===== src/rtl/trax_pkg.sv =====
// Trax tile codes, legal-type mask helpers and scanner state encoding.
// Mask bit i stands for tile code i+1. Shared with the tile_check responder.
package trax_pkg;

    localparam logic [2:0] TILE_EMPTY          = 3'd0;
    localparam logic [2:0] TILE_SLASH_UP       = 3'd1;
    localparam logic [2:0] TILE_SLASH_DOWN     = 3'd2;
    localparam logic [2:0] TILE_PLUS_VRT       = 3'd3;
    localparam logic [2:0] TILE_PLUS_HZ        = 3'd4;
    localparam logic [2:0] TILE_BACKSLASH_UP   = 3'd5;
    localparam logic [2:0] TILE_BACKSLASH_DOWN = 3'd6;

    localparam int MASK_W = 6;

    typedef enum logic [3:0] {
        S_IDLE, S_RD_C, S_RD_U, S_RD_D, S_RD_L, S_RD_R,
        S_CAP, S_CHECK, S_WAIT_END, S_WRITE, S_NEXT, S_DONE
    } scan_state_e;

    function automatic logic [MASK_W-1:0] code_to_mask(input logic [2:0] code);
        logic [MASK_W-1:0] m;
        m = '0;
        for (int i = 0; i < MASK_W; i++) begin
            if (code == 3'(i + 1)) m[i] = 1'b1;
        end
        return m;
    endfunction

    // Lowest set bit wins; callers only use this on one-hot masks.
    function automatic logic [2:0] mask_to_code(input logic [MASK_W-1:0] mask);
        logic [2:0] code;
        code = TILE_EMPTY;
        for (int i = MASK_W - 1; i >= 0; i--) begin
            if (mask[i]) code = 3'(i + 1);
        end
        return code;
    endfunction

    function automatic logic [2:0] popcount6(input logic [MASK_W-1:0] mask);
        logic [2:0] n;
        n = '0;
        for (int i = 0; i < MASK_W; i++) begin
            n = n + {2'b00, mask[i]};
        end
        return n;
    endfunction

endpackage


===== src/rtl/trax_nbr_addr.sv =====
// Board address of a cell and its four neighbours, with on-board flags.
// Addresses of off-board neighbours are meaningless and must be gated by the flag.
module trax_nbr_addr #(
    parameter  int BOARD_W = 8,
    parameter  int BOARD_H = 8,
    localparam int AW      = $clog2(BOARD_W * BOARD_H),
    localparam int RW      = $clog2(BOARD_H),
    localparam int CLW     = $clog2(BOARD_W)
) (
    input  logic [RW-1:0]  row_i,
    input  logic [CLW-1:0] col_i,
    output logic [AW-1:0]  c_addr_o,
    output logic [AW-1:0]  up_addr_o,
    output logic [AW-1:0]  dn_addr_o,
    output logic [AW-1:0]  lf_addr_o,
    output logic [AW-1:0]  rt_addr_o,
    output logic           up_ok_o,
    output logic           dn_ok_o,
    output logic           lf_ok_o,
    output logic           rt_ok_o
);

    int c_int;

    always_comb begin
        c_int     = int'(row_i) * BOARD_W + int'(col_i);
        c_addr_o  = AW'(c_int);
        up_addr_o = AW'(c_int - BOARD_W);
        dn_addr_o = AW'(c_int + BOARD_W);
        lf_addr_o = AW'(c_int - 1);
        rt_addr_o = AW'(c_int + 1);
        up_ok_o   = (row_i != '0);
        dn_ok_o   = (row_i != RW'(BOARD_H - 1));
        lf_ok_o   = (col_i != '0);
        rt_ok_o   = (col_i != CLW'(BOARD_W - 1));
    end

endmodule


===== src/rtl/trax_forced_move_scanner.sv =====
// Repeatedly scans the board, asks tile_check for the legal types of each empty
// cell with a neighbour, and writes back every cell that has exactly one legal type.
module trax_forced_move_scanner
    import trax_pkg::*;
#(
    parameter  int BOARD_W  = 8,
    parameter  int BOARD_H  = 8,
    parameter  int TIMEOUT  = 15,
    parameter  int MAX_PASS = 16,
    localparam int AW       = $clog2(BOARD_W * BOARD_H),
    localparam int CW       = $clog2(BOARD_W * BOARD_H + 1)
) (
    input  logic          clock_i,
    input  logic          reset_i,
    input  logic          scan_start_i,
    output logic          scan_busy_o,
    output logic          scan_done_o,
    output logic          scan_error_o,
    output logic [CW-1:0] forced_count_o,
    output logic [AW-1:0] rd_addr_o,
    input  logic [2:0]    rd_data_i,
    output logic          wr_en_o,
    output logic [AW-1:0] wr_addr_o,
    output logic [2:0]    wr_data_o,
    output logic          chk_start_o,
    output logic [2:0]    chk_up_o,
    output logic [2:0]    chk_down_o,
    output logic [2:0]    chk_left_o,
    output logic [2:0]    chk_right_o,
    input  logic [5:0]    chk_tile_type_i,
    input  logic          chk_end_i
);

    localparam int RW  = $clog2(BOARD_H);
    localparam int CLW = $clog2(BOARD_W);
    localparam int PW  = $clog2(MAX_PASS + 1);
    localparam int TW  = $clog2(TIMEOUT + 1);

    scan_state_e    state_q, state_d;
    logic [RW-1:0]  row_q, row_d;
    logic [CLW-1:0] col_q, col_d;
    logic [PW-1:0]  pass_q, pass_d;
    logic           dirty_q, dirty_d;
    logic [TW-1:0]  tmo_q, tmo_d;
    logic [2:0]     up_q, up_d, dn_q, dn_d, lf_q, lf_d, rt_q, rt_d;
    logic [2:0]     code_q, code_d;
    logic [CW-1:0]  count_q, count_d;
    logic           err_q, err_d;

    logic [AW-1:0]  c_addr, up_addr, dn_addr, lf_addr, rt_addr;
    logic           up_ok, dn_ok, lf_ok, rt_ok;

    trax_nbr_addr #(.BOARD_W(BOARD_W), .BOARD_H(BOARD_H)) u_nbr (
        .row_i     (row_q),
        .col_i     (col_q),
        .c_addr_o  (c_addr),
        .up_addr_o (up_addr),
        .dn_addr_o (dn_addr),
        .lf_addr_o (lf_addr),
        .rt_addr_o (rt_addr),
        .up_ok_o   (up_ok),
        .dn_ok_o   (dn_ok),
        .lf_ok_o   (lf_ok),
        .rt_ok_o   (rt_ok)
    );

    always_ff @(posedge clock_i or posedge reset_i) begin
        if (reset_i) begin
            state_q <= S_IDLE;
            row_q   <= '0;
            col_q   <= '0;
            pass_q  <= '0;
            dirty_q <= 1'b0;
            tmo_q   <= '0;
            up_q    <= TILE_EMPTY;
            dn_q    <= TILE_EMPTY;
            lf_q    <= TILE_EMPTY;
            rt_q    <= TILE_EMPTY;
            code_q  <= TILE_EMPTY;
            count_q <= '0;
            err_q   <= 1'b0;
        end else begin
            state_q <= state_d;
            row_q   <= row_d;
            col_q   <= col_d;
            pass_q  <= pass_d;
            dirty_q <= dirty_d;
            tmo_q   <= tmo_d;
            up_q    <= up_d;
            dn_q    <= dn_d;
            lf_q    <= lf_d;
            rt_q    <= rt_d;
            code_q  <= code_d;
            count_q <= count_d;
            err_q   <= err_d;
        end
    end

    // Each RD_x state captures the word requested by the previous state.
    always_comb begin
        state_d   = state_q;
        row_d     = row_q;
        col_d     = col_q;
        pass_d    = pass_q;
        dirty_d   = dirty_q;
        tmo_d     = tmo_q;
        up_d      = up_q;
        dn_d      = dn_q;
        lf_d      = lf_q;
        rt_d      = rt_q;
        code_d    = code_q;
        count_d   = count_q;
        err_d     = err_q;
        rd_addr_o = '0;
        wr_en_o   = 1'b0;
        wr_addr_o = '0;
        wr_data_o = TILE_EMPTY;

        case (state_q)
            S_IDLE: begin
                if (scan_start_i) begin
                    state_d = S_RD_C;
                    row_d   = '0;
                    col_d   = '0;
                    pass_d  = '0;
                    dirty_d = 1'b0;
                    count_d = '0;
                    err_d   = 1'b0;
                end
            end
            S_RD_C: begin
                rd_addr_o = c_addr;
                state_d   = S_RD_U;
            end
            S_RD_U: begin
                if (rd_data_i != TILE_EMPTY) begin
                    state_d = S_NEXT;
                end else begin
                    if (up_ok) rd_addr_o = up_addr;
                    state_d = S_RD_D;
                end
            end
            S_RD_D: begin
                up_d    = up_ok ? rd_data_i : TILE_EMPTY;
                if (dn_ok) rd_addr_o = dn_addr;
                state_d = S_RD_L;
            end
            S_RD_L: begin
                dn_d    = dn_ok ? rd_data_i : TILE_EMPTY;
                if (lf_ok) rd_addr_o = lf_addr;
                state_d = S_RD_R;
            end
            S_RD_R: begin
                lf_d    = lf_ok ? rd_data_i : TILE_EMPTY;
                if (rt_ok) rd_addr_o = rt_addr;
                state_d = S_CAP;
            end
            S_CAP: begin
                rt_d    = rt_ok ? rd_data_i : TILE_EMPTY;
                state_d = ((up_q | dn_q | lf_q | rt_d) == 3'd0) ? S_NEXT : S_CHECK;
            end
            S_CHECK, S_WAIT_END: begin
                // chk_end takes priority over an expiring timeout in the same cycle.
                if (chk_end_i) begin
                    if (popcount6(chk_tile_type_i) == 3'd1) begin
                        code_d  = mask_to_code(chk_tile_type_i);
                        state_d = S_WRITE;
                    end else begin
                        state_d = S_NEXT;
                    end
                end else if (state_q == S_CHECK) begin
                    tmo_d   = TW'(1);
                    state_d = (TIMEOUT <= 1) ? S_NEXT : S_WAIT_END;
                end else if (tmo_q == TW'(TIMEOUT - 1)) begin
                    state_d = S_NEXT;
                end else begin
                    tmo_d = tmo_q + TW'(1);
                end
            end
            S_WRITE: begin
                wr_en_o   = 1'b1;
                wr_addr_o = c_addr;
                wr_data_o = code_q;
                dirty_d   = 1'b1;
                if (count_q != CW'(BOARD_W * BOARD_H)) count_d = count_q + CW'(1);
                state_d   = S_NEXT;
            end
            S_NEXT: begin
                state_d = S_RD_C;
                if (col_q != CLW'(BOARD_W - 1)) begin
                    col_d = col_q + CLW'(1);
                end else begin
                    col_d = '0;
                    if (row_q != RW'(BOARD_H - 1)) begin
                        row_d = row_q + RW'(1);
                    end else begin
                        row_d = '0;
                        if (!dirty_q) begin
                            state_d = S_DONE;
                        end else begin
                            dirty_d = 1'b0;
                            pass_d  = pass_q + PW'(1);
                            if (pass_q == PW'(MAX_PASS - 1)) begin
                                err_d   = 1'b1;
                                state_d = S_DONE;
                            end
                        end
                    end
                end
            end
            S_DONE: begin
                state_d = S_IDLE;
            end
            default: begin
                state_d = S_IDLE;
            end
        endcase
    end

    assign scan_busy_o    = (state_q != S_IDLE) && (state_q != S_DONE);
    assign scan_done_o    = (state_q == S_DONE);
    assign scan_error_o   = err_q;
    assign forced_count_o = count_q;
    assign chk_start_o    = (state_q == S_CHECK) || (state_q == S_WAIT_END);
    assign chk_up_o       = up_q;
    assign chk_down_o     = dn_q;
    assign chk_left_o     = lf_q;
    assign chk_right_o    = rt_q;

endmodule


===== config.mk =====
export PLATFORM = asap7
export DESIGN_NAME = trax_forced_move_scanner
export DESIGN_NICKNAME = d
export VERILOG_FILES = /design/src/rtl/trax_pkg.sv /design/src/rtl/trax_nbr_addr.sv /design/src/rtl/trax_forced_move_scanner.sv
export SDC_FILE = /design/constraint.sdc
export NUM_CORES = 1
export LEC_CHECK = 0
export BUFFER_PORTS_ARGS = -buffer_cell BUFx2_ASAP7_75t_R
export CORE_ASPECT_RATIO = 1.4
export CORE_MARGIN = 2.5
export CORE_UTILIZATION = 52
export CORNER = BC
export CTS_BUF_LIST = BUFx8_ASAP7_75t_R BUFx16f_ASAP7_75t_R
export CTS_CLUSTER_DIAMETER = 10
export DETAILED_ROUTE_END_ITERATION = 10
export PLACE_DENSITY = 0.78
export SLEW_MARGIN = 10
export SYNTH_ARGS = -nofsm -noshare
export SYNTH_HDL_FRONTEND = slang
export SYNTH_SLANG_ARGS = --single-unit

===== constraint.sdc =====
# times in ps, capacitances in fF
create_clock -name clock_i -period 210 [get_ports clock_i]
set_input_delay 42 -clock clock_i [delete_from_list [all_inputs] [get_ports clock_i]]
set_output_delay 42 -clock clock_i [all_outputs]
set_load 3 [all_outputs]

# Word level (Yosys, flattened, before mapping)
# Cells that the tools add are included.
# totals
regBits	43
out_inout_bits	39
wordCells	135
# classes
addsub	15
n_eq_ne	26
muxes	56
n_bitwise	4
n_reduce_logical	21
# op_table
cell	count
$mux 4	12
$mux 3	15
$pmux 4 s10	1
$mux 6	6
$pmux 6 s5	1
$eq 4x4->1 const B	5
$mux 5	4
$eq 4x3->1 const B	4
$mux 7	2
$pmux 7 s2	1
$ne 2x2->1 const B	6
$pmux 3 s2	2
$reduce_and 3->1	4
$reduce_bool 3->1	4
$pmux 5 s2	1
$add 3x1->3	3
$or 3x3->3	3
$eq 4x2->1 const B	2
$mux 1	8
$ne 4x4->1 const B	2
$add 7x1->7 const B	1
$ne 7x7->1 const B	1
$add 3x1->3 const B	2
$add 6x2->6 const B	1
other kinds (28)	31

# Depth between registers and ports, before layout
# Gate-level depths: netlist (run 1).
# logic_depth
ltp_word	9
mapped_depth	7
mapped_depth_nobuf	5

# Hierarchy
# Synthesis (run 1) repeated with hierarchy kept, for this count alone.
# hier_totals
cells_unflattened	402
hier_area_um2	50.286
# by_module_without_submodules
mod	n_inst	cells_each	area_each_um2
trax_forced_move_scanner	1	351	44.994
trax_nbr_addr	1	51	5.293

# Worst setup path after synthesis (run 1)
# Ideal clock, no wire load.
# synth_path
path_type	reg2out
from	reg state_q[0]
to	out rd_addr_o[5]
arrival_time_ps	194.7
slack_ps	-26.7
path_stages_with_launch	7
path_buffers	2
path_cell_list	DFFASRHQNx1 -> BUFx2 -> BUFx2 -> OR4x1 -> OA211x2 -> OA211x2 -> OAI21x1
# synth_between
elab_chain_cells	2
elab_cells_between_ends	6
classes_between	eq/ne: 5; mux: 1
# synth_lines
item	line	rtl
start: declaration	trax_forced_move_scanner.sv:39	scan_state_e state_q, state_d;
start signal: assignment	trax_forced_move_scanner.sv:83	state_q <= state_d;
$eq 4x3->1, or another cell as far along	trax_forced_move_scanner.sv:119	case (state_q)
$pmux 6 s5 (*)	trax_forced_move_scanner.sv:119	
end: declaration	trax_forced_move_scanner.sv:20	output logic [AW-1:0] rd_addr_o,
# Mark *: on every way between the ends. The rest lies on a longest branch, timed or not.

# Worst setup path in the final report (run 1)
# layout_path
from	reg state_q[2]
to	out rd_addr_o[2]
# The elaborated chain is that of the path after synthesis.

==> key figures, run 1 <==
Outcome
  • Outcome: complete, but fails checks
  • Violated checks: negative setup slack

STA
  • Slew HR: 0.694
  • Post-Route Setup TNS: -813 ps
  • Worst Clk Skew: 1.91 ps
  • Setup WS post-layout: -56.0 ps
  • Worst-margin pin slew: 97.9 ps
  • # setup viols final: 34
  • Max Slew Vio Count: 0
  • Max Clk Rate: 3.76 GHz
  • Post-route clock period utilization: 1.27
  • Hold Slack: 30.6 ps
  • RSZ-0062 raised after global routing: yes
  • Fin crit period: 266 ps
  • Final hold vios: 0

Job
  • Max Cap Viol: 0

Critical path
  • Largest stage delay, worst path: 47 ps
  • Critical path data arrival time: 224 ps
  • Worst-path fanout max: 4
  • Critical-path top delay cell: DFFASRHQNx1
  • Launch point of the worst path: state_q[2]
  • FF-to-FF Start: state_q[0]
  • Worst path required time: 168 ps
  • Reg2reg setup slack: -16 ps
  • Crit path cell chain: BUFx3, INVx3, OR5x1, OA211x2, OA211x2, OAI22x1, BUFx3
  • WS Path Type: reg -> out
  • Startpoint types: flop
  • Setup crit end kind: output port

Place
  • Hpwl dp: 790 microns
  • Worst slack, placed: -32.9 ps
  • Gp weighted congestion: 0.563
  • I/O Buffers: 51
  • DP Cell Count: 535

Clocking
  • Skew-Pair Late Insertion Delay: 37 ps
  • CTS Sinks: 43
  • Hold buffers post-CTS: 0
  • CTS tree: built
  • CTS clock-pin slew for the worst setup and hold paths: 13 ps
  • TritonCTS Buffers: 5
  • Clock buffer depth: 2
  • Clock Root Buffer: BUFx8
  • Htree depth: 2

Detailed routing
  • Routed Antenna Nets: 0
  • Drt pass-1 iters: 4
  • Residual DRC count: 0
  • WL per Instance: 1.85 microns
  • Via count: 3,800
  • DRT iter0 DRCs: 90
  • Final WL: 1070 microns
  • Via density: 6.59

Floorplan
  • Initial Util: 0.536
  • Die Wd: 12.7 microns
  • Row cnt: 39
  • Io pins: 52
  • Die Ht: 15.8 microns
  • Area of the core: 80.2 sq um
  • Die ar.: 200 sq um

Power and ir drop
  • Internal power: 0.00113 W
  • Pwr Density: 31,400 mW/mm^2
  • Logic pwr share: 0.643
  • Sequential share of power: 0.239
  • Peak supply drop: 10.1 mV
  • Sw Share: 0.404
  • Clock network power share: 0.118
  • Switch Pwr: 0.000768 W
  • Pleak: 37.8 nW

Global route
  • Vias in the first global route: 3,362
  • Gr ovfl total: 0
  • First-pass GRT wire length: 1650 microns
  • Total GRT Usage: 0.0616
  • Largest net degree at the start of global routing: 44

Logic synthesis
  • Synth top area share: 0.379
  • YS warnings: 1
  • Top cells by area, synth: DFFASRHQNx1, INVx1, AND3x1
  • Top-count cell post-synth: INVx1
  • Synth unique cells: 43
  • Sequential-to-total area share from yosys stat: 0.379
  • Synth Flop Type: DFFASRHQNx1
  • Synthesized area per cell: 0.133 sq um
  • Synth Instances: 324
  • Cell taking the most area after synthesis: DFFASRHQNx1
  • Post-synth top cells: INVx1, DFFASRHQNx1, AND3x1, NAND2x1, OR3x1
  • Synthesized area: 43.0 sq um
  • Synth async-reset ratio: 1.00
  • Seq cells post-synth: 43

Min path
  • HP Start: chk_end_i
  • Min-Delay Path Class: in -> reg

Final layout
  • Post-route insts no fill: 577
  • Share of cells above drive strength 1: 0.453
  • FILL cells: 401
  • Inserted Diodes: 0
  • NumNets Final: 511
  • P&R area growth vs syn: 40.7%
[cell families (layout without fill, tap and decap cells)]
kind of cell    after synthesis  count (layout)  share of synthesized area
xor+xnor                     10              10                     0.0376
simple gates                127             127                      0.277
fa+ha+maj                     1               1                    0.00305
other cells                   1              43                    0.00102
compound gates               79              79                      0.223
flops                        43              43                      0.379
buf+inv                      63             196                     0.0793
[cell usage in the layout, fill, tap and decap left out, types with 3 or more instances in the layout]
master and count:
BUFx3 90, DFFASRHQNx1 43, TIEHIx1 43, INVx1 42
BUFx2 33, AND3x1 22, OR3x1 17, BUFx6f 17
NAND2x1 16, NOR2x1 15, AO21x1 15, AO22x1 12
OA21x2 12, OAI21x1 11, OR2x2 10, AND2x2 9
OR5x1 8, AOI21x1 8, OR4x1 7, OA211x2 6
XNOR2x2 5, AO221x1 5, BUFx8 5, INVx3 4
OR3x2 4, XOR2x2 4, NAND2x2 3
[area by class of cell]
class                   count  area, sq um  area share
tie cells                  43         1.88      0.0311
flip-flops and latches     43         16.3       0.269
clock inverters             3        0.190     0.00313
multi-input cells         217         23.7       0.392
well taps                  78         2.27      0.0376
clock buffers               5        0.875      0.0145
inverters                  47         2.23      0.0369
repair buffers            141         13.0       0.215
[worst max-delay path, delay by kind of cell (launching register included)]
kind / cells / cell delay [ps]
AO/OA/AOI/OAI: 3 / 66
buffers and inverters: 3 / 40
flip-flops: 1 / 47
AND/OR/NAND/NOR: 1 / 32
[timing repair]
action	in CTS	in global routing
cloned	0	0
pin swaps	24	22
setup endpoints to repair	34	37
resized for setup	34	27
setup buffers	12	25
[flip-flops by register name (all words and copies together), names as in the netlist]
register,count
chk_right_o,3
row_q,3
scan_error_o,1
pass_q,5
dirty_q,1
tmo_q,4
chk_left_o,3
chk_up_o,3
state_q,4
code_q,3
forced_count_o,7
col_q,3
chk_down_o,3
[per-stage QoR]
stage	util	total power [W]	cell area, sq um
CTS	0.719	0.00177	57.6
global route	0.755	0.00196	60.5
floorplan	-	0.00116	45.0
detailed placement	0.681	0.00145	54.6
finish	0.755	0.00190	60.5
global placement	0.681	0.00144	54.6
[metal layers]
layer | track usage | wire [microns] | vias up
M1 | - | - | 1432
M2 | 0.119 | 339 | 2046
M3 | 0.142 | 576 | 266
M4 | 0.0195 | 107 | 56
M5 | 0.0145 | 43 | 0
M6 | 0 | 0 | 0
M7 | 0 | 0 | -
[worst paths after layout]
kind / depth (start not counted) / to
min in group asynchronous: 3 / chk_left_o[1]
setup reg to reg: 10 / code_q[0]
hold / removal: 3 / tmo_q[0]
hold reg to reg: 1 / pass_q[0]
max in group asynchronous: 3 / tmo_q[0]
setup / recovery: 7 / rd_addr_o[2]
[power groups by stage]
stage / clock, W / combinational, W / sequential, W
after floorplan: 0 / 0.000702 / 0.000462
after global placement: 0 / 0.000981 / 0.000457
after detailed placement: 0 / 0.000990 / 0.000460
after CTS: 0.000225 / 0.00109 / 0.000453
after global routing: 0.000233 / 0.00127 / 0.000461
final: 0.000224 / 0.00122 / 0.000454
Note: power is estimated with default switching activity, not from simulation.
==> run 2: changes to the inputs <==
--- a/config.mk
+++ b/config.mk
@@ -13,7 +13,9 @@
 export CTS_BUF_LIST = BUFx8_ASAP7_75t_R BUFx16f_ASAP7_75t_R
 export CTS_CLUSTER_DIAMETER = 10
 export DETAILED_ROUTE_END_ITERATION = 10
+export GPL_TIMING_DRIVEN = 0
 export PLACE_DENSITY = 0.78
+export SKIP_CTS_REPAIR_TIMING = 1
 export SLEW_MARGIN = 10
 export SYNTH_ARGS = -nofsm -noshare
 export SYNTH_HDL_FRONTEND = slang
==> constraint.sdc (replaced) <==
# times in ps, capacitances in fF
create_clock -name clock_i -period 233 [get_ports clock_i]
set_input_delay 46.6 -clock clock_i [delete_from_list [all_inputs] [get_ports clock_i]]
set_output_delay 46.6 -clock clock_i [all_outputs]
set_load 3 [all_outputs]
==> run 2 against run 1 <==
  * The run still ends with negative setup slack unresolved
  * Routed wire length fell by 3.3%
  * Register-to-register slack improved by 12 ps
  * Combinational power fell by 22%
  * Sequential power fell by 8.1%
  * Final area fell by 6.4%
  * Count of clock-buffer cells in the layout did not move
  * Non-clock buffer count fell by 37
  * Via count fell by 6.4%
  * Worst setup slack improved by 2.4 ps
  * Sequential share of layout area rose by 1.8 points
  * Total power fell by 18%
  * Critical path type unchanged
  * Largest cell class unchanged
  * Largest power group unchanged
==> key figures, run 2 (synthesis results as in run 1) <==
Outcome
  • Outcome: complete, but fails checks
  • Violated checks: negative setup slack

Critical path
  • FF-to-FF Start: col_q[1]
  • Reg2reg end: pass_q[3]
  • Startpoint types: flop
  • Setup crit end kind: output port
  • WS Path Type: reg -> out
  • Critical-path top delay cell: DFFASRHQNx1
  • Critical path data arrival time: 240 ps
  • Reg2reg setup slack: -4 ps
  • Largest stage delay, worst path: 52 ps
  • Crit path cell chain: BUFx3, INVx4, OR4x2, OA211x2, OA211x2, OAI21x1, BUFx3
  • Worst path required time: 186 ps
  • Worst-path fanout max: 6
  • Reg2Reg Depth: 8

STA
  • Post-route clock period utilization: 1.23
  • # setup viols final: 19
  • Final hold vios: 0
  • Hold Slack: 27.2 ps
  • Post-Route Setup TNS: -268 ps
  • Setup WS post-layout: -53.6 ps
  • Slew HR: 0.623
  • RSZ-0062 raised after global routing: yes
  • Max Clk Rate: 3.49 GHz
  • Worst Clk Skew: 2.39 ps
  • Max Slew Vio Count: 0
  • Fin crit period: 287 ps
  • Worst-margin pin slew: 121 ps

Detailed routing
  • Drt pass-1 iters: 4
  • Routed Antenna Nets: 0
  • Via count: 3,557
  • Residual DRC count: 0
  • WL per Instance: 1.91 microns
  • DRT iter0 DRCs: 70
  • Final WL: 1030 microns
  • Via density: 6.59

Final layout
  • NumNets Final: 474
  • Most frequent cells in the layout: BUFx3, INVx1, DFFASRHQNx1, TIEHIx1, BUFx2
  • Max FFs per register: 7
  • FILL cells: 421
  • Inserted Diodes: 0
  • Share of cells above drive strength 1: 0.394
  • Commonest non-fill, non-tap cell in the layout: BUFx3
  • P&R area growth vs syn: 31.7%

Floorplan
  • Die ar.: 200 sq um
  • Initial Util: 0.536
  • Area of the core: 80.2 sq um
  • Io pins: 52
  • Die Wd: 12.7 microns
  • Die Ht: 15.8 microns
  • Row cnt: 39

Min path
  • Hold endpoint: chk_down_o[1]
  • Hold path cells: 2
  • Min-Delay Path Class: in -> reg
  • HP Start: rd_data_i[1]

Clocking
  • Clock Root Buffer: BUFx8
  • CTS clock-pin slew for the worst setup and hold paths: 13 ps
  • CTS tree: built
  • CTS Sinks: 43
  • Htree depth: 2
  • Clock buffer depth: 2
  • TritonCTS Buffers: 5
  • Skew-Pair Late Insertion Delay: 37 ps

Place
  • Gp weighted congestion: 0.548
  • Worst slack, placed: -38.9 ps
  • I/O Buffers: 50
  • Hpwl dp: 735 microns

Power and ir drop
  • Pleak: 32.9 nW
  • Pwr Density: 27,600 mW/mm^2
  • Peak supply drop: 7.80 mV

Global route
  • Largest net degree at the start of global routing: 44
  • First-pass GRT wire length: 1450 microns
  • Total GRT Usage: 0.0543
  • Vias in the first global route: 2,997
  • Gr ovfl total: 0

Job
  • Max Cap Viol: 0
run 2: cell count changes in the layout (fill, tap and decap cells not counted), moves of 2 or more:
cell and change:
BUFx2 +6, INVx3 -2, NAND2x2 -3, NAND2x1 +3
BUFx3 -42, AND4x1 +2, AND4x2 -2, BUFx4f +2
INVx2 +2, BUFx6f -2
run 2: worst max-delay path by stage:
stage | to | from | cells past startpoint
floorplan | rd_addr_o[2] | state_q[1] | 5
global placement | rd_addr_o[2] | rd_data_i[0] | 7
detailed placement | rd_addr_o[2] | rd_data_i[0] | 7
CTS | rd_addr_o[5] | state_q[0] | 7
global route | rd_addr_o[5] | state_q[1] | 7
finish | rd_addr_o[5] | state_q[1] | 7
run 2: final cells by class:
cell class | instances | area (sq um) | area share
plain buffers | 16 | 1.87 | 0.0329
clock buffers | 5 | 0.875 | 0.0154
clock inverters | 3 | 0.190 | 0.00335
inverters | 47 | 2.16 | 0.0381
multi-input cells | 217 | 23.5 | 0.415
flip-flops and latches | 43 | 16.3 | 0.288
well taps | 78 | 2.27 | 0.0401
tie cells | 43 | 1.88 | 0.0332
repair buffers | 88 | 7.60 | 0.134
run 2: stage by stage:
stage	utilization	instances	total power [W]	instance area [sq um]
after floorplan	-	366	0.00104	44.9
after global placement	0.634	494	0.00118	50.8
after detailed placement	0.634	494	0.00119	50.8
after CTS	0.647	502	0.00139	51.9
after global routing	0.707	540	0.00162	56.7
final	0.707	540	0.00156	56.7
run 2: power by group:
group          switching (W)  internal (W)  total, W
sequential         0.0000750      0.000342  0.000417
clock              0.0000981      0.000103  0.000201
combinational       0.000479      0.000467  0.000946
run 2: routing by layer:
metal / global-route usage / up-vias / wire [microns]
M5: 0.0148 / 0 / 35
M3: 0.122 / 237 / 565
M2: 0.107 / 1914 / 332
M6: 0 / 0 / 0
M4: 0.0171 / 47 / 98
M7: 0 / - / 0
M1: - / 1359 / -
run 2: critical path: cells and delay by family (launching register included):
| family | cells | cell delay, ps |
|---|---|---|
| AO/OA/AOI/OAI | 3 | 69 |
| buffers and inverters | 3 | 44 |
| flip-flops | 1 | 51 |
| AND/OR/NAND/NOR | 1 | 36 |
==> run 3: changes to the inputs <==
--- a/config.mk
+++ b/config.mk
@@ -8,15 +8,17 @@
 export BUFFER_PORTS_ARGS = -buffer_cell BUFx2_ASAP7_75t_R
 export CORE_ASPECT_RATIO = 1.4
 export CORE_MARGIN = 2.5
-export CORE_UTILIZATION = 52
+export CORE_UTILIZATION = 53
 export CORNER = BC
 export CTS_BUF_LIST = BUFx8_ASAP7_75t_R BUFx16f_ASAP7_75t_R
 export CTS_CLUSTER_DIAMETER = 10
 export DETAILED_ROUTE_END_ITERATION = 10
 export GPL_TIMING_DRIVEN = 0
-export PLACE_DENSITY = 0.78
+export PLACE_DENSITY = 0.79
 export SKIP_CTS_REPAIR_TIMING = 1
 export SLEW_MARGIN = 10
 export SYNTH_ARGS = -nofsm -noshare
 export SYNTH_HDL_FRONTEND = slang
+export SYNTH_HIERARCHICAL = 1
+export SYNTH_MINIMUM_KEEP_SIZE = 0
 export SYNTH_SLANG_ARGS = --single-unit
==> run 3 against run 2 <==
  * The run still ends with negative setup slack unresolved
  * Via count rose by 13%
  * Count of clock-buffer cells in the layout did not move
  * Combinational power rose by 41%
  * Final area rose by 14%
  * Clock power fell by 6%
  * Sequential cell count did not move
  * Register-to-register slack got worse by 34 ps
  * Worst setup slack improved by 3.7 ps
  * Total power rose by 27%
  * Largest power group unchanged
  * Highest routed layer unchanged
==> key figures, run 3 <==
Outcome
  • Outcome: complete, but fails checks
  • Violated checks: negative setup slack

Critical path
  • Reg2reg setup slack: -37 ps
  • Setup crit end kind: output port
  • FF-to-FF Start: col_q[0]
  • Crit path cell chain: INVx2, BUFx6f, BUFx6f, OR4x2, XNOR2x1, AO32x1, OR3x1, BUFx3
  • Reg2Reg Depth: 12
  • Critical path data arrival time: 236 ps
  • Worst path required time: 186 ps
  • Launch point of the worst path: col_q[0]
  • Largest stage delay, worst path: 53 ps
  • Startpoint types: flop
  • Reg2reg end: state_q[3]
  • WS Path Type: reg -> out
  • Worst-path fanout max: 5
  • Critical-path top delay cell: DFFASRHQNx1
  • Cell repeated most along the worst path: BUFx6f

Floorplan
  • Die ar.: 219 sq um
  • Initial Util: 0.557
  • Row cnt: 41
  • Die Ht: 16.5 microns
  • Io pins: 52
  • Area of the core: 90.3 sq um
  • Die Wd: 13.2 microns

Clocking
  • TritonCTS Buffers: 5
  • CTS Sinks: 43
  • Htree depth: 2
  • Skew-Pair Late Insertion Delay: 37 ps
  • CTS tree: built
  • CTS clock-pin slew for the worst setup and hold paths: 12 ps
  • Clock Root Buffer: BUFx8
  • Clock buffer depth: 2

Final layout
  • Commonest non-fill, non-tap cell in the layout: BUFx2
  • Share of cells above drive strength 1: 0.410
  • NumNets Final: 548
  • FILL cells: 471
  • Max FFs per register: 7
  • P&R area growth vs syn: 28.8%
  • Most frequent cells in the layout: BUFx2, INVx1, BUFx3
  • Inserted Diodes: 0
  • Final Util: 0.717

STA
  • Worst Clk Skew: 1.79 ps
  • Fin crit period: 283 ps
  • Post-route clock period utilization: 1.21
  • RSZ-0062 raised after global routing: yes
  • # setup viols final: 19
  • Final hold vios: 0
  • Worst-margin pin slew: 64.7 ps
  • Max Slew Vio Count: 0
  • Slew HR: 0.798
  • Max Clk Rate: 3.53 GHz
  • Setup WS post-layout: -49.9 ps

Detailed routing
  • Routed wl M4: 109 microns
  • Residual DRC count: 0
  • WL per Instance: 1.87 microns
  • Via count: 4,020
  • M3 wire length: 637 microns
  • Drt pass-1 iters: 4
  • Top routing layer in use: M5
  • Via density: 6.53
  • M2 Routed Length: 355 microns
  • Final WL: 1150 microns
  • DRT iter0 DRCs: 64
  • Routed Antenna Nets: 0

Logic synthesis
  • Synthesized area: 50.3 sq um
  • Synth unique cells: 44
  • Cell taking the most area after synthesis: DFFASRHQNx1
  • Synth Flop Type: DFFASRHQNx1
  • Synth top area share: 0.324
  • YS warnings: 33
  • Top cells by area, synth: DFFASRHQNx1, AND2x2, INVx1
  • Synthesized area per cell: 0.125 sq um
  • Synth Instances: 402
  • Post-synth top cells: INVx1, DFFASRHQNx1, AND2x2, OR3x1, AO21x1
  • Synth async-reset ratio: 1.00
  • Seq cells post-synth: 43
  • Top-count cell post-synth: INVx1
  • Sequential-to-total area share from yosys stat: 0.324

Power and ir drop
  • Pwr Density: 30,700 mW/mm^2
  • Peak supply drop: 8.72 mV
  • Pleak: 40.6 nW
  • Sequential share of power: 0.236
  • Clock network power share: 0.094
  • Internal power: 0.00115 W
  • Sw Share: 0.421
  • Total power draw: 0.00199 W
  • Logic pwr share: 0.670
  • Switch Pwr: 0.000838 W

Place
  • I/O Buffers: 47
  • Gp weighted congestion: 0.542
  • Hpwl dp: 854 microns

Global route
  • First-pass GRT wire length: 1730 microns
  • Gr ovfl total: 0
  • Vias in the first global route: 3,539
  • Total GRT Usage: 0.0601
  • Largest net degree at the start of global routing: 44

Job
  • Max Cap Viol: 0

Min path
  • Min-Delay Path Class: in -> async
==> run 3: cell types whose count changed in the layout (fill, tap and decap cells not counted), moves of 5 or more <==
| cell | before | now |
|---|---|---|
| OR3x1 | 17 | 27 |
| AND2x2 | 9 | 18 |
| BUFx2 | 39 | 50 |
| INVx1 | 43 | 49 |
| OAI21x1 | 11 | 20 |
| AO22x1 | 12 | 2 |
| OR2x2 | 10 | 5 |
| AO221x1 | 5 | 0 |
| AO21x1 | 16 | 25 |
| AO32x1 | 0 | 12 |
| BUFx6f | 15 | 25 |
| INVx2 | 4 | 10 |
| AND2x4 | 2 | 10 |
==> run 3: metal layers <==
layer  GRT usage  up-vias
M1             -     1563
M2         0.114     2204
M3         0.136      214
M4        0.0211       39
M5        0.0193        0
M6             0        0
M7             0        -
==> run 3: power by group through the flow <==
stage                     Clock, W  Sequential [W]  Combinational, W
after floorplan                  0        0.000464          0.000958
after global placement           0        0.000474           0.00111
after detailed placement         0        0.000476           0.00113
after CTS                 0.000189        0.000471           0.00113
after global routing      0.000197        0.000475           0.00138
final                     0.000188        0.000469           0.00133
==> run 3: through the flow <==
| stage | hold slack (ps) | cells | instance area [sq um] | TNS, ps | worst slack [ps] |
|---|---|---|---|---|---|
| final | 22.8 | 616 | 64.8 | -467 | -49.9 |
| after global routing | 21.9 | 616 | 64.8 | -572 | -57.7 |
| after CTS | 30.1 | 579 | 58.9 | -863 | -74.0 |
| after detailed placement | 38.3 | 573 | 58.0 | -246 | -32.1 |
| after global placement | 37.8 | 573 | 58.0 | -228 | -31.7 |
| after floorplan | 36.9 | 444 | 52.2 | -41.8 | -11.4 |
==> run 3: how the worst max path moves through the flow <==
| stage | endpoint | cells past startpoint | slack, ps |
|---|---|---|---|
| global placement | rd_addr_o[0] | 9 | -32 |
| floorplan | state_q[3] | 10 | -11 |
| CTS | rd_addr_o[0] | 9 | -74 |
| global route | rd_addr_o[4] | 8 | -58 |
| finish | rd_addr_o[4] | 8 | -50 |
| detailed placement | rd_addr_o[0] | 9 | -32 |
==> run 3: critical path, delay by kind of cell, from the launching register on <==
family / cells / cell delay (ps)
buf+inv: 4 / 55
flops: 1 / 53
compound gates: 1 / 22
xor+xnor: 1 / 15
simple gates: 2 / 52
==> run 3: cell type report <==
cell class / count / area (sq um) / area share
Multi-Input combinational cell: 259 / 28.5 / 0.440
Timing Repair Buffer: 84 / 7.92 / 0.122
Tie cell: 43 / 1.88 / 0.0290
Clock inverter: 1 / 0.0437 / 0.000675
Tap cell: 82 / 2.39 / 0.0369
Inverter: 59 / 2.83 / 0.0437
Timing Repair inverter: 1 / 0.117 / 0.00180
Buffer: 39 / 3.92 / 0.0606
Sequential cell: 43 / 16.3 / 0.252
Clock buffer: 5 / 0.875 / 0.0135
==> run 3: logic make-up (layout without fill, tap and decap cells) <==
kind of cell | count (synthesis) | count (layout) | share of synthesized area
buf+inv | 99 | 189 | 0.127
simple gates | 145 | 145 | 0.270
compound gates | 96 | 96 | 0.219
fa+ha+maj | 1 | 1 | 0.00261
flops | 43 | 43 | 0.324
xor+xnor | 17 | 17 | 0.0560
other cells | 1 | 43 | 0.000870
